<file path="config.mk">
export PLATFORM = ihp-sg13g2
export DESIGN_NAME = serial_adder
export DESIGN_NICKNAME = d
export VERILOG_FILES = /design/src/rtl/serial_adder.sv
export SDC_FILE = /design/constraint.sdc
export NUM_CORES = 1
export LEC_CHECK = 0
export ABC_AREA = 1
export BUFFER_PORTS_ARGS = -buffer_cell sg13g2_buf_2
export CAP_MARGIN = 25
export CORE_ASPECT_RATIO = 1.2
export CORE_UTILIZATION = 60
export DETAILED_ROUTE_END_ITERATION = 7
export PLACE_DENSITY = 0.83
export SYNTH_ARGS = -nofsm -noshare
export SYNTH_HDL_FRONTEND = slang
export SYNTH_SLANG_ARGS = --single-unit
</file>
<file path="constraint.sdc">
create_clock -name clk -period 1.35 [get_ports clk]
set_clock_uncertainty 0.05 [all_clocks]
set_input_delay 0.27 -clock clk [delete_from_list [all_inputs] [get_ports clk]]
set_output_delay 0.27 -clock clk [all_outputs]
set_load 0.01 [all_outputs]
</file>
<file path="src/rtl/serial_adder.sv">
// Bit-serial adder: WIDTH-bit operands summed LSB-first through one full-adder cell.
// Optional subtract mode is enabled with SERIAL_ADDER_SUB_EN.
module serial_adder #(
    parameter int unsigned WIDTH = 8
) (
    input  logic             clk,
    input  logic             rst,
    input  logic             start,
    input  logic [WIDTH-1:0] a,
    input  logic [WIDTH-1:0] b,
    input  logic             cin,
`ifdef SERIAL_ADDER_SUB_EN
    input  logic             sub,
`endif
    output logic             busy,
    output logic             done,
    output logic [WIDTH-1:0] s,
    output logic             cout
);

    localparam int unsigned CNT_W = $clog2(WIDTH + 1);

    typedef enum logic [1:0] {
        IDLE = 2'd0,
        RUN  = 2'd1,
        DONE = 2'd2
    } state_t;

    state_t           state;
    state_t           next_state;
    logic             busy_nxt;
    logic             done_nxt;

    logic [WIDTH-1:0] ra;
    logic [WIDTH-1:0] rb;
    logic [WIDTH-1:0] acc;
    logic [WIDTH-1:0] acc_shift;
    logic             c;
    logic [CNT_W-1:0] cnt;

    logic             sum_bit;
    logic             carry_bit;
    logic             last_bit;
    logic             accept;
    logic [WIDTH-1:0] b_cap;
    logic             c_cap;

    // Single full-adder cell fed from the operand LSBs and the carry register
    always_comb begin
        sum_bit   = ra[0] ^ rb[0] ^ c;
        carry_bit = (ra[0] & rb[0]) | (ra[0] & c) | (rb[0] & c);
    end

    always_comb begin
        last_bit = (state == RUN) && (cnt == CNT_W'(WIDTH - 1));
        accept   = start && ((state == IDLE) || (state == DONE));
    end

    // Sum bits enter at the MSB so the LSB-first stream ends up in place
    if (WIDTH == 1) begin : g_acc_w1
        assign acc_shift = sum_bit;
    end else begin : g_acc_wn
        assign acc_shift = {sum_bit, acc[WIDTH-1:1]};
    end

`ifdef SERIAL_ADDER_SUB_EN
    // Subtraction as a + ~b + 1; cin is ignored in this mode
    always_comb begin
        b_cap = sub ? ~b : b;
        c_cap = sub ? 1'b1 : cin;
    end
`else
    always_comb begin
        b_cap = b;
        c_cap = cin;
    end
`endif

    always_ff @(posedge clk) begin
        if (rst) begin
            state <= IDLE;
        end else begin
            state <= next_state;
        end
    end

    always_comb begin
        next_state = state;
        case (state)
            IDLE:    if (start) next_state = RUN;
            RUN:     if (last_bit) next_state = DONE;
            DONE:    next_state = start ? RUN : IDLE;
            default: next_state = IDLE;
        endcase
    end

    // Status flags are decoded from the upcoming state and then registered
    always_comb begin
        busy_nxt = 1'b0;
        done_nxt = 1'b0;
        if (next_state == RUN) begin
            busy_nxt = 1'b1;
        end
        if (next_state == DONE) begin
            done_nxt = 1'b1;
        end
    end

    always_ff @(posedge clk) begin
        if (rst) begin
            busy <= 1'b0;
            done <= 1'b0;
        end else begin
            busy <= busy_nxt;
            done <= done_nxt;
        end
    end

    always_ff @(posedge clk) begin
        if (rst) begin
            ra   <= '0;
            rb   <= '0;
            acc  <= '0;
            c    <= 1'b0;
            cnt  <= '0;
            s    <= '0;
            cout <= 1'b0;
        end else if (accept) begin
            ra   <= a;
            rb   <= b_cap;
            acc  <= '0;
            c    <= c_cap;
            cnt  <= '0;
        end else if (state == RUN) begin
            ra   <= ra >> 1;
            rb   <= rb >> 1;
            acc  <= acc_shift;
            c    <= carry_bit;
            cnt  <= cnt + CNT_W'(1);
            // Outputs only ever see the completed result
            if (last_bit) begin
                s    <= acc_shift;
                cout <= carry_bit;
            end
        end
    end

endmodule

</file>
==> results_dict.tcl, run 1 <==
set metrics [dict create \
    p_switching_mw 0.381 \
    vdd_drop_max_mv 4.44 \
    path_clk_slew_ns 0.04 \
    hold_depth 2 \
    ys_seq_elements 39 \
    power_frac_seq_pct 71.2 \
    min_period_ns 1.18 \
    cts_setup_buffers 0 \
    die_area_sq_mm 0.0120 \
    outcome "complete, no violations" \
    wl_per_cell_microns 19.0 \
    hold_path.class "input port to register" \
    finalHoldViolCount 0 \
    final_net_count 316 \
    yosys_most_used_dff "dfrbpq_1" \
    syn_avg_cell_area_sq_um 15.5 \
    yosysMostFrequentCell "nand2_1" \
    fin_cells 295 \
    grt_use_metal4_pct 0 \
    metal3_usage_pct 9.83 \
    cap_violations 0 \
    crit_buf_inv 3 \
    place_inst 285 \
    drc 0 \
    min_to "rb[6]$_SDFFE_PP0P_" \
    cts_hold_buf 0 \
    clk_latency_ns 0.22 \
    drv_fanout 0 \
    drt_wl_total_microns 5600 \
    cts.sinks 39 \
    tightest_slew_ns 0.181 \
    min_from "rst" \
    slew_viol_final 0 \
    critPathArrivalTime_ns 1.23 \
    dr_total_vias 1523 \
    grt_pass1_vias 1537 \
    r2r_cells 7 \
    cp_max_fo 8 \
    ant_nets 0 \
    utilization_pct 74.9 \
    drt-pass1-iter-count 4 \
    critPathRequiredTime_ns 1.40 \
    wl_metal2_microns 3280 \
    path_cells "inv_1 > nand2_2 > nand2_1 > inv_1 > buf_1 > nand2_1 > a21oi_1" \
    die_w_microns 103 \
    leakage_nw 101 \
    root_buffer "buf_4" \
    cp-end-kind "register" \
    cts_buffer_depth 2 \
    tritoncts "built" \
    layout-drive-gt1-share_pct 16.6 \
    n_fill_cell 267 \
    ioPinCount 31 \
    rsz0062_at_grt "no" \
    metal3WireLength_microns 2180 \
    finalSetupViolCount 0 \
    netlist_top_cells_area "dfrbpq_1 (57%), nand2_1 (9.1%), a21oi_1 (6.0%)" \
    placed_area_sq_mm 0.00389 \
    switching_share_pct 16.4 \
    grt.busiest_layer "Metal2" \
    cpPeakStageDelay_ns 0.22 \
    design_area_sq_mm 0.00402 \
    syn_area_sq_mm 0.00334 \
    cts_resized 0 \
    regToRegSetupSlack_ns 0.17 \
    yosys.cell_types.count 19 \
    pwr-share-clk_pct 21.1 \
    critPathLaunchType "register" \
    combPwrFrac_pct 7.7 \
    metal4_length_microns 139 \
    timing.rr.end "ra[1]$_SDFFE_PP0P_" \
    yosys-top-cells-count "nand2_1 (42), dfrbpq_1 (39), a21oi_1 (22), inv_1 (21), o21ai_1 (19)" \
    fmax_mhz 846 \
    n_tap_cell 0 \
    yosysTopAreaCell "dfrbpq_1" \
    antennaDiodeCount 0 \
    metal2_usage_pct 19.2 \
    first_iter_violations 95 \
    numCtsBuffers 9 \
    slew_headroom_pct 92.8 \
    grtUsageTotal_pct 6.94 \
    gp_congestion 0.448 \
    grt_pass1_wl_microns 9010 \
    vias_per_cell 5.16 \
    synth_seq_area_share_pct 57.2 \
    tns_ns 0 \
    power_mw 2.33 \
    die_h_microns 117 \
    area_delta_synth_final_pct 20.4 \
    crit_type "register to register" \
    ys_warn_count 1 \
    crit_slowest_cell "dfrbpq_1" \
    grt_max_degree 9 \
    start_util_pct 62.2 \
    setup_slack_ns 0.168 \
    grt-ovfl-total 0 \
    holdWs_ns 0.192 \
    htreeDepth 3 \
    rows 21 \
    dp_hpwl_microns 4270 \
    coreArea_sq_mm 0.00537 \
    synth_cells 215 \
    r2r_start "state[0]$_SDFF_PP0_" \
    crit_family "buffers and inverters" \
    p_per_area_mw_per_mm2 578 \
    portBuffers 30 \
    fin_crit_sh_pct 87.6 \
    synth_top_area_share_pct 57.2 \
    internal-power_mw 1.95 \
    antenna_found_initial 0 \
    place_ws_ns 0.138 \
]
==> power by group through the flow <==
stage	Sequential [mW]	Combinational [mW]	Clock, mW
final	1.66	0.179	0.491
after global routing	1.66	0.204	0.553
after CTS	1.66	0.175	0.503
after detailed placement	1.67	0.175	0
after global placement	1.67	0.170	0
after floorplan	1.67	0.126	0
==> per-layer routing <==
layer	share of wire [%]	vias up
Metal5	0	-
Metal4	2.5	0
Metal3	39	33
Metal2	59	647
Metal1	-	843
==> registers in the layout, summed over array words and instances, names as in the netlist <==
| name | cells |
|---|---|
| ra | 8 |
| rb | 8 |
| s | 8 |
| acc | 7 |
| cnt | 4 |
| state | 2 |
| c | 1 |
| cout | 1 |
==> area by class of cell <==
class | count | area [sq um] | area share, %
sequential | 39 | 1910 | 47.5
multi-input combinational | 141 | 1200 | 29.8
timing repair buffer | 42 | 361 | 8.97
tie | 39 | 283 | 7.03
inverter | 24 | 136 | 3.38
clock buffer | 9 | 131 | 3.25
clock inverter | 1 | 5.44 | 0.135
==> how the worst max path moves through the flow <==
stage                             start                  to  cells past startpoint
floorplan                           rst  ra[6]$_SDFFE_PP0P_                      5
global placement                  start  ra[0]$_SDFFE_PP0P_                      7
detailed placement                start  ra[1]$_SDFFE_PP0P_                      7
CTS                 state[0]$_SDFF_PP0_  ra[1]$_SDFFE_PP0P_                      7
global route        state[0]$_SDFF_PP0_  ra[1]$_SDFFE_PP0P_                      7
finish              state[0]$_SDFF_PP0_  ra[1]$_SDFFE_PP0P_                      7
==> cells in the final DEF, fill, tap and decap left out <==
master | netlist | layout
nand2_1 | 42 | 42
nand2b_1 | 11 | 11
nand2_2 | 3 | 3
buf_1 | 3 | 11
nor2b_1 | 3 | 3
a21oi_1 | 22 | 22
buf_4 | 1 | 9
buf_2 | 6 | 31
inv_2 | 3 | 3
nor2_2 | 2 | 2
nand3_1 | 11 | 11
nor2_1 | 15 | 15
nand2b_2 | 1 | 1
a22oi_1 | 4 | 4
nor3_1 | 8 | 8
tiehi | 1 | 39
inv_1 | 21 | 22
dfrbpq_1 | 39 | 39
o21ai_1 | 19 | 19
==> cell families (layout without fill, tap and decap cells) <==
family / after synthesis / count (layout) / share of synthesized area, %
other: 1 / 39 / 0.217
buffers and inverters: 34 / 76 / 6.79
AND/OR/NAND/NOR: 96 / 96 / 23.4
AO/OA/AOI/OAI: 45 / 45 / 12.4
flip-flops: 39 / 39 / 57.2
(Power assumes the default switching activity.)
==> run 2, diff against run 1 <==
--- a/config.mk
+++ b/config.mk
@@ -9,9 +9,9 @@
 export BUFFER_PORTS_ARGS = -buffer_cell sg13g2_buf_2
 export CAP_MARGIN = 25
 export CORE_ASPECT_RATIO = 1.2
-export CORE_UTILIZATION = 60
+export CORE_UTILIZATION = 45
 export DETAILED_ROUTE_END_ITERATION = 7
-export PLACE_DENSITY = 0.83
+export PLACE_DENSITY = 0.63
 export SYNTH_ARGS = -nofsm -noshare
 export SYNTH_HDL_FRONTEND = slang
 export SYNTH_SLANG_ARGS = --single-unit
==> results_dict.tcl, run 2 (synthesis gave the netlist of run 1 again) <==
set metrics [dict create \
    timing.rr.end "s[6]$_SDFFE_PP0P_" \
    slew_headroom_pct 92.8 \
    wl_per_cell_microns 19.2 \
    holdWs_ns 0.197 \
    hold_depth 3 \
    critPathLaunchType "register" \
    placed_area_sq_mm 0.00392 \
    grtUsageTotal_pct 5.91 \
    r2r_start "cnt[1]$_SDFFE_PP0P_" \
    die_h_microns 129 \
    tns_ns 0 \
    metal3WireLength_microns 2270 \
    root_buffer "buf_4" \
    rsz0062_at_grt "no" \
    crit_family "simple AND/OR/NAND/NOR gates" \
    drv_fanout 0 \
    regToRegSetupSlack_ns 0.29 \
    finalSetupViolCount 0 \
    min_from "b[7]" \
    fin_crit_sh_pct 78.6 \
    die_w_microns 114 \
    grt-ovfl-total 0 \
    design_area_sq_mm 0.00405 \
    critPathRequiredTime_ns 1.41 \
    portBuffers 30 \
    coreArea_sq_mm 0.00710 \
    antenna_found_initial 0 \
    clk_latency_ns 0.22 \
    cp_max_fo 7 \
    crit_type "register to register" \
    n_fill_cell 425 \
    cts_resized 0 \
    dr_total_vias 1475 \
    cts_hold_buf 0 \
    ioPinCount 31 \
    min_to "rb[7]$_SDFFE_PP0P_" \
    path_clk_slew_ns 0.04 \
    tightest_slew_ns 0.182 \
    dp_hpwl_microns 4510 \
    grt_pass1_vias 1554 \
    cp-end-kind "register" \
    cp_common_cell "nand2_1" \
    grt_pass1_wl_microns 9170 \
    cpPeakStageDelay_ns 0.20 \
    gp_congestion 0.448 \
    antennaDiodeCount 0 \
    n_tap_cell 0 \
    setup_slack_ns 0.288 \
    cap_violations 0 \
    p_per_area_mw_per_mm2 575 \
    drt_wl_total_microns 5690 \
    r2r_cells 6 \
    critPathArrivalTime_ns 1.12 \
    wl_metal2_microns 3310 \
    min_period_ns 1.06 \
    final_common_cell "nand2_1" \
    tritoncts "built" \
    slew_viol_final 0 \
    final_net_count 318 \
    ant_nets 0 \
    grt_max_degree 9 \
    path_cells "nand2_1 > nor2_1 > nand2_2 > nor2_2 > nand2_1 > nand2_1" \
    finalHoldViolCount 0 \
    cts.sinks 39 \
    crit_slowest_cell "dfrbpq_1" \
    start_util_pct 47.1 \
    rows 24 \
    first_iter_violations 72 \
    vias_per_cell 4.97 \
    cts_setup_buffers 0 \
    cts_buffer_depth 2 \
    numCtsBuffers 9 \
    drt-pass1-iter-count 4 \
    vdd_drop_max_mv 6.48 \
    die_area_sq_mm 0.0147 \
    layout-drive-gt1-share_pct 16.5 \
    leakage_nw 201 \
    hold_path.class "input port to register" \
    largestRegisters "ra (8), rb (8), s (8)" \
    fmax_mhz 942 \
    htreeDepth 3 \
    area_delta_synth_final_pct 21.3 \
    crit_buf_inv 0 \
    mostFrequentLayoutCells "nand2_1 (42), dfrbpq_1 (39), tiehi (39)" \
    outcome "complete, no violations" \
    drc 0 \
    metal4_length_microns 118 \
    place_ws_ns 0.234 \
    power_mw 2.33 \
    top_layer_used "Metal4" \
]
==> run 2: power breakdown <==
part,switching (mW),internal [mW],total [mW]
sequential,0.0227,1.63,1.66
clock,0.249,0.246,0.495
combinational,0.111,0.0697,0.180
total,0.382,1.95,2.33
==> run 2: how the worst max path moves through the flow <==
stage	from	end	slack (ns)	depth (start not counted)
2_1_floorplan	rst	ra[6]$_SDFFE_PP0P_	0.49	5
3_3_place_gp	start	rb[3]$_SDFFE_PP0P_	0.24	7
3_5_place_dp	start	rb[3]$_SDFFE_PP0P_	0.23	7
4_1_cts	cnt[1]$_SDFFE_PP0P_	s[6]$_SDFFE_PP0P_	0.28	6
5_1_grt	cnt[1]$_SDFFE_PP0P_	s[6]$_SDFFE_PP0P_	0.14	6
6_report	cnt[1]$_SDFFE_PP0P_	s[6]$_SDFFE_PP0P_	0.29	6
==> run 2: stage by stage <==
step	cells	util, %
after floorplan	253	-
after global placement	287	55.2
after detailed placement	287	55.2
after CTS	297	57.1
after global routing	297	57.1
final	297	57.1
==> run 2: cell type report <==
type,count,area [sq um],share of cell area (%)
Multi-Input combinational cell,141,1200,29.5
Clock buffer,9,131,3.22
Clock inverter,1,5.44,0.134
Tie cell,39,283,6.98
Sequential cell,39,1910,47.1
Timing Repair Buffer,44,390,9.62
Inverter,24,136,3.36
==> run 2: routing by layer <==
metal | up-vias | global-route usage (%)
Metal2 | 607 | 15.3
Metal3 | 21 | 8.76
Metal4 | 0 | 0.396
Metal1 | 847 | -
Metal5 | - | 0
==> run 2: worst min-delay path, delay by kind of cell <==
| family | cells | cell delay (ns) |
|---|---|---|
| AO/OA/AOI/OAI | 1 | 0.07 |
| buffers and inverters | 1 | 0.06 |
| AND/OR/NAND/NOR | 1 | 0.04 |
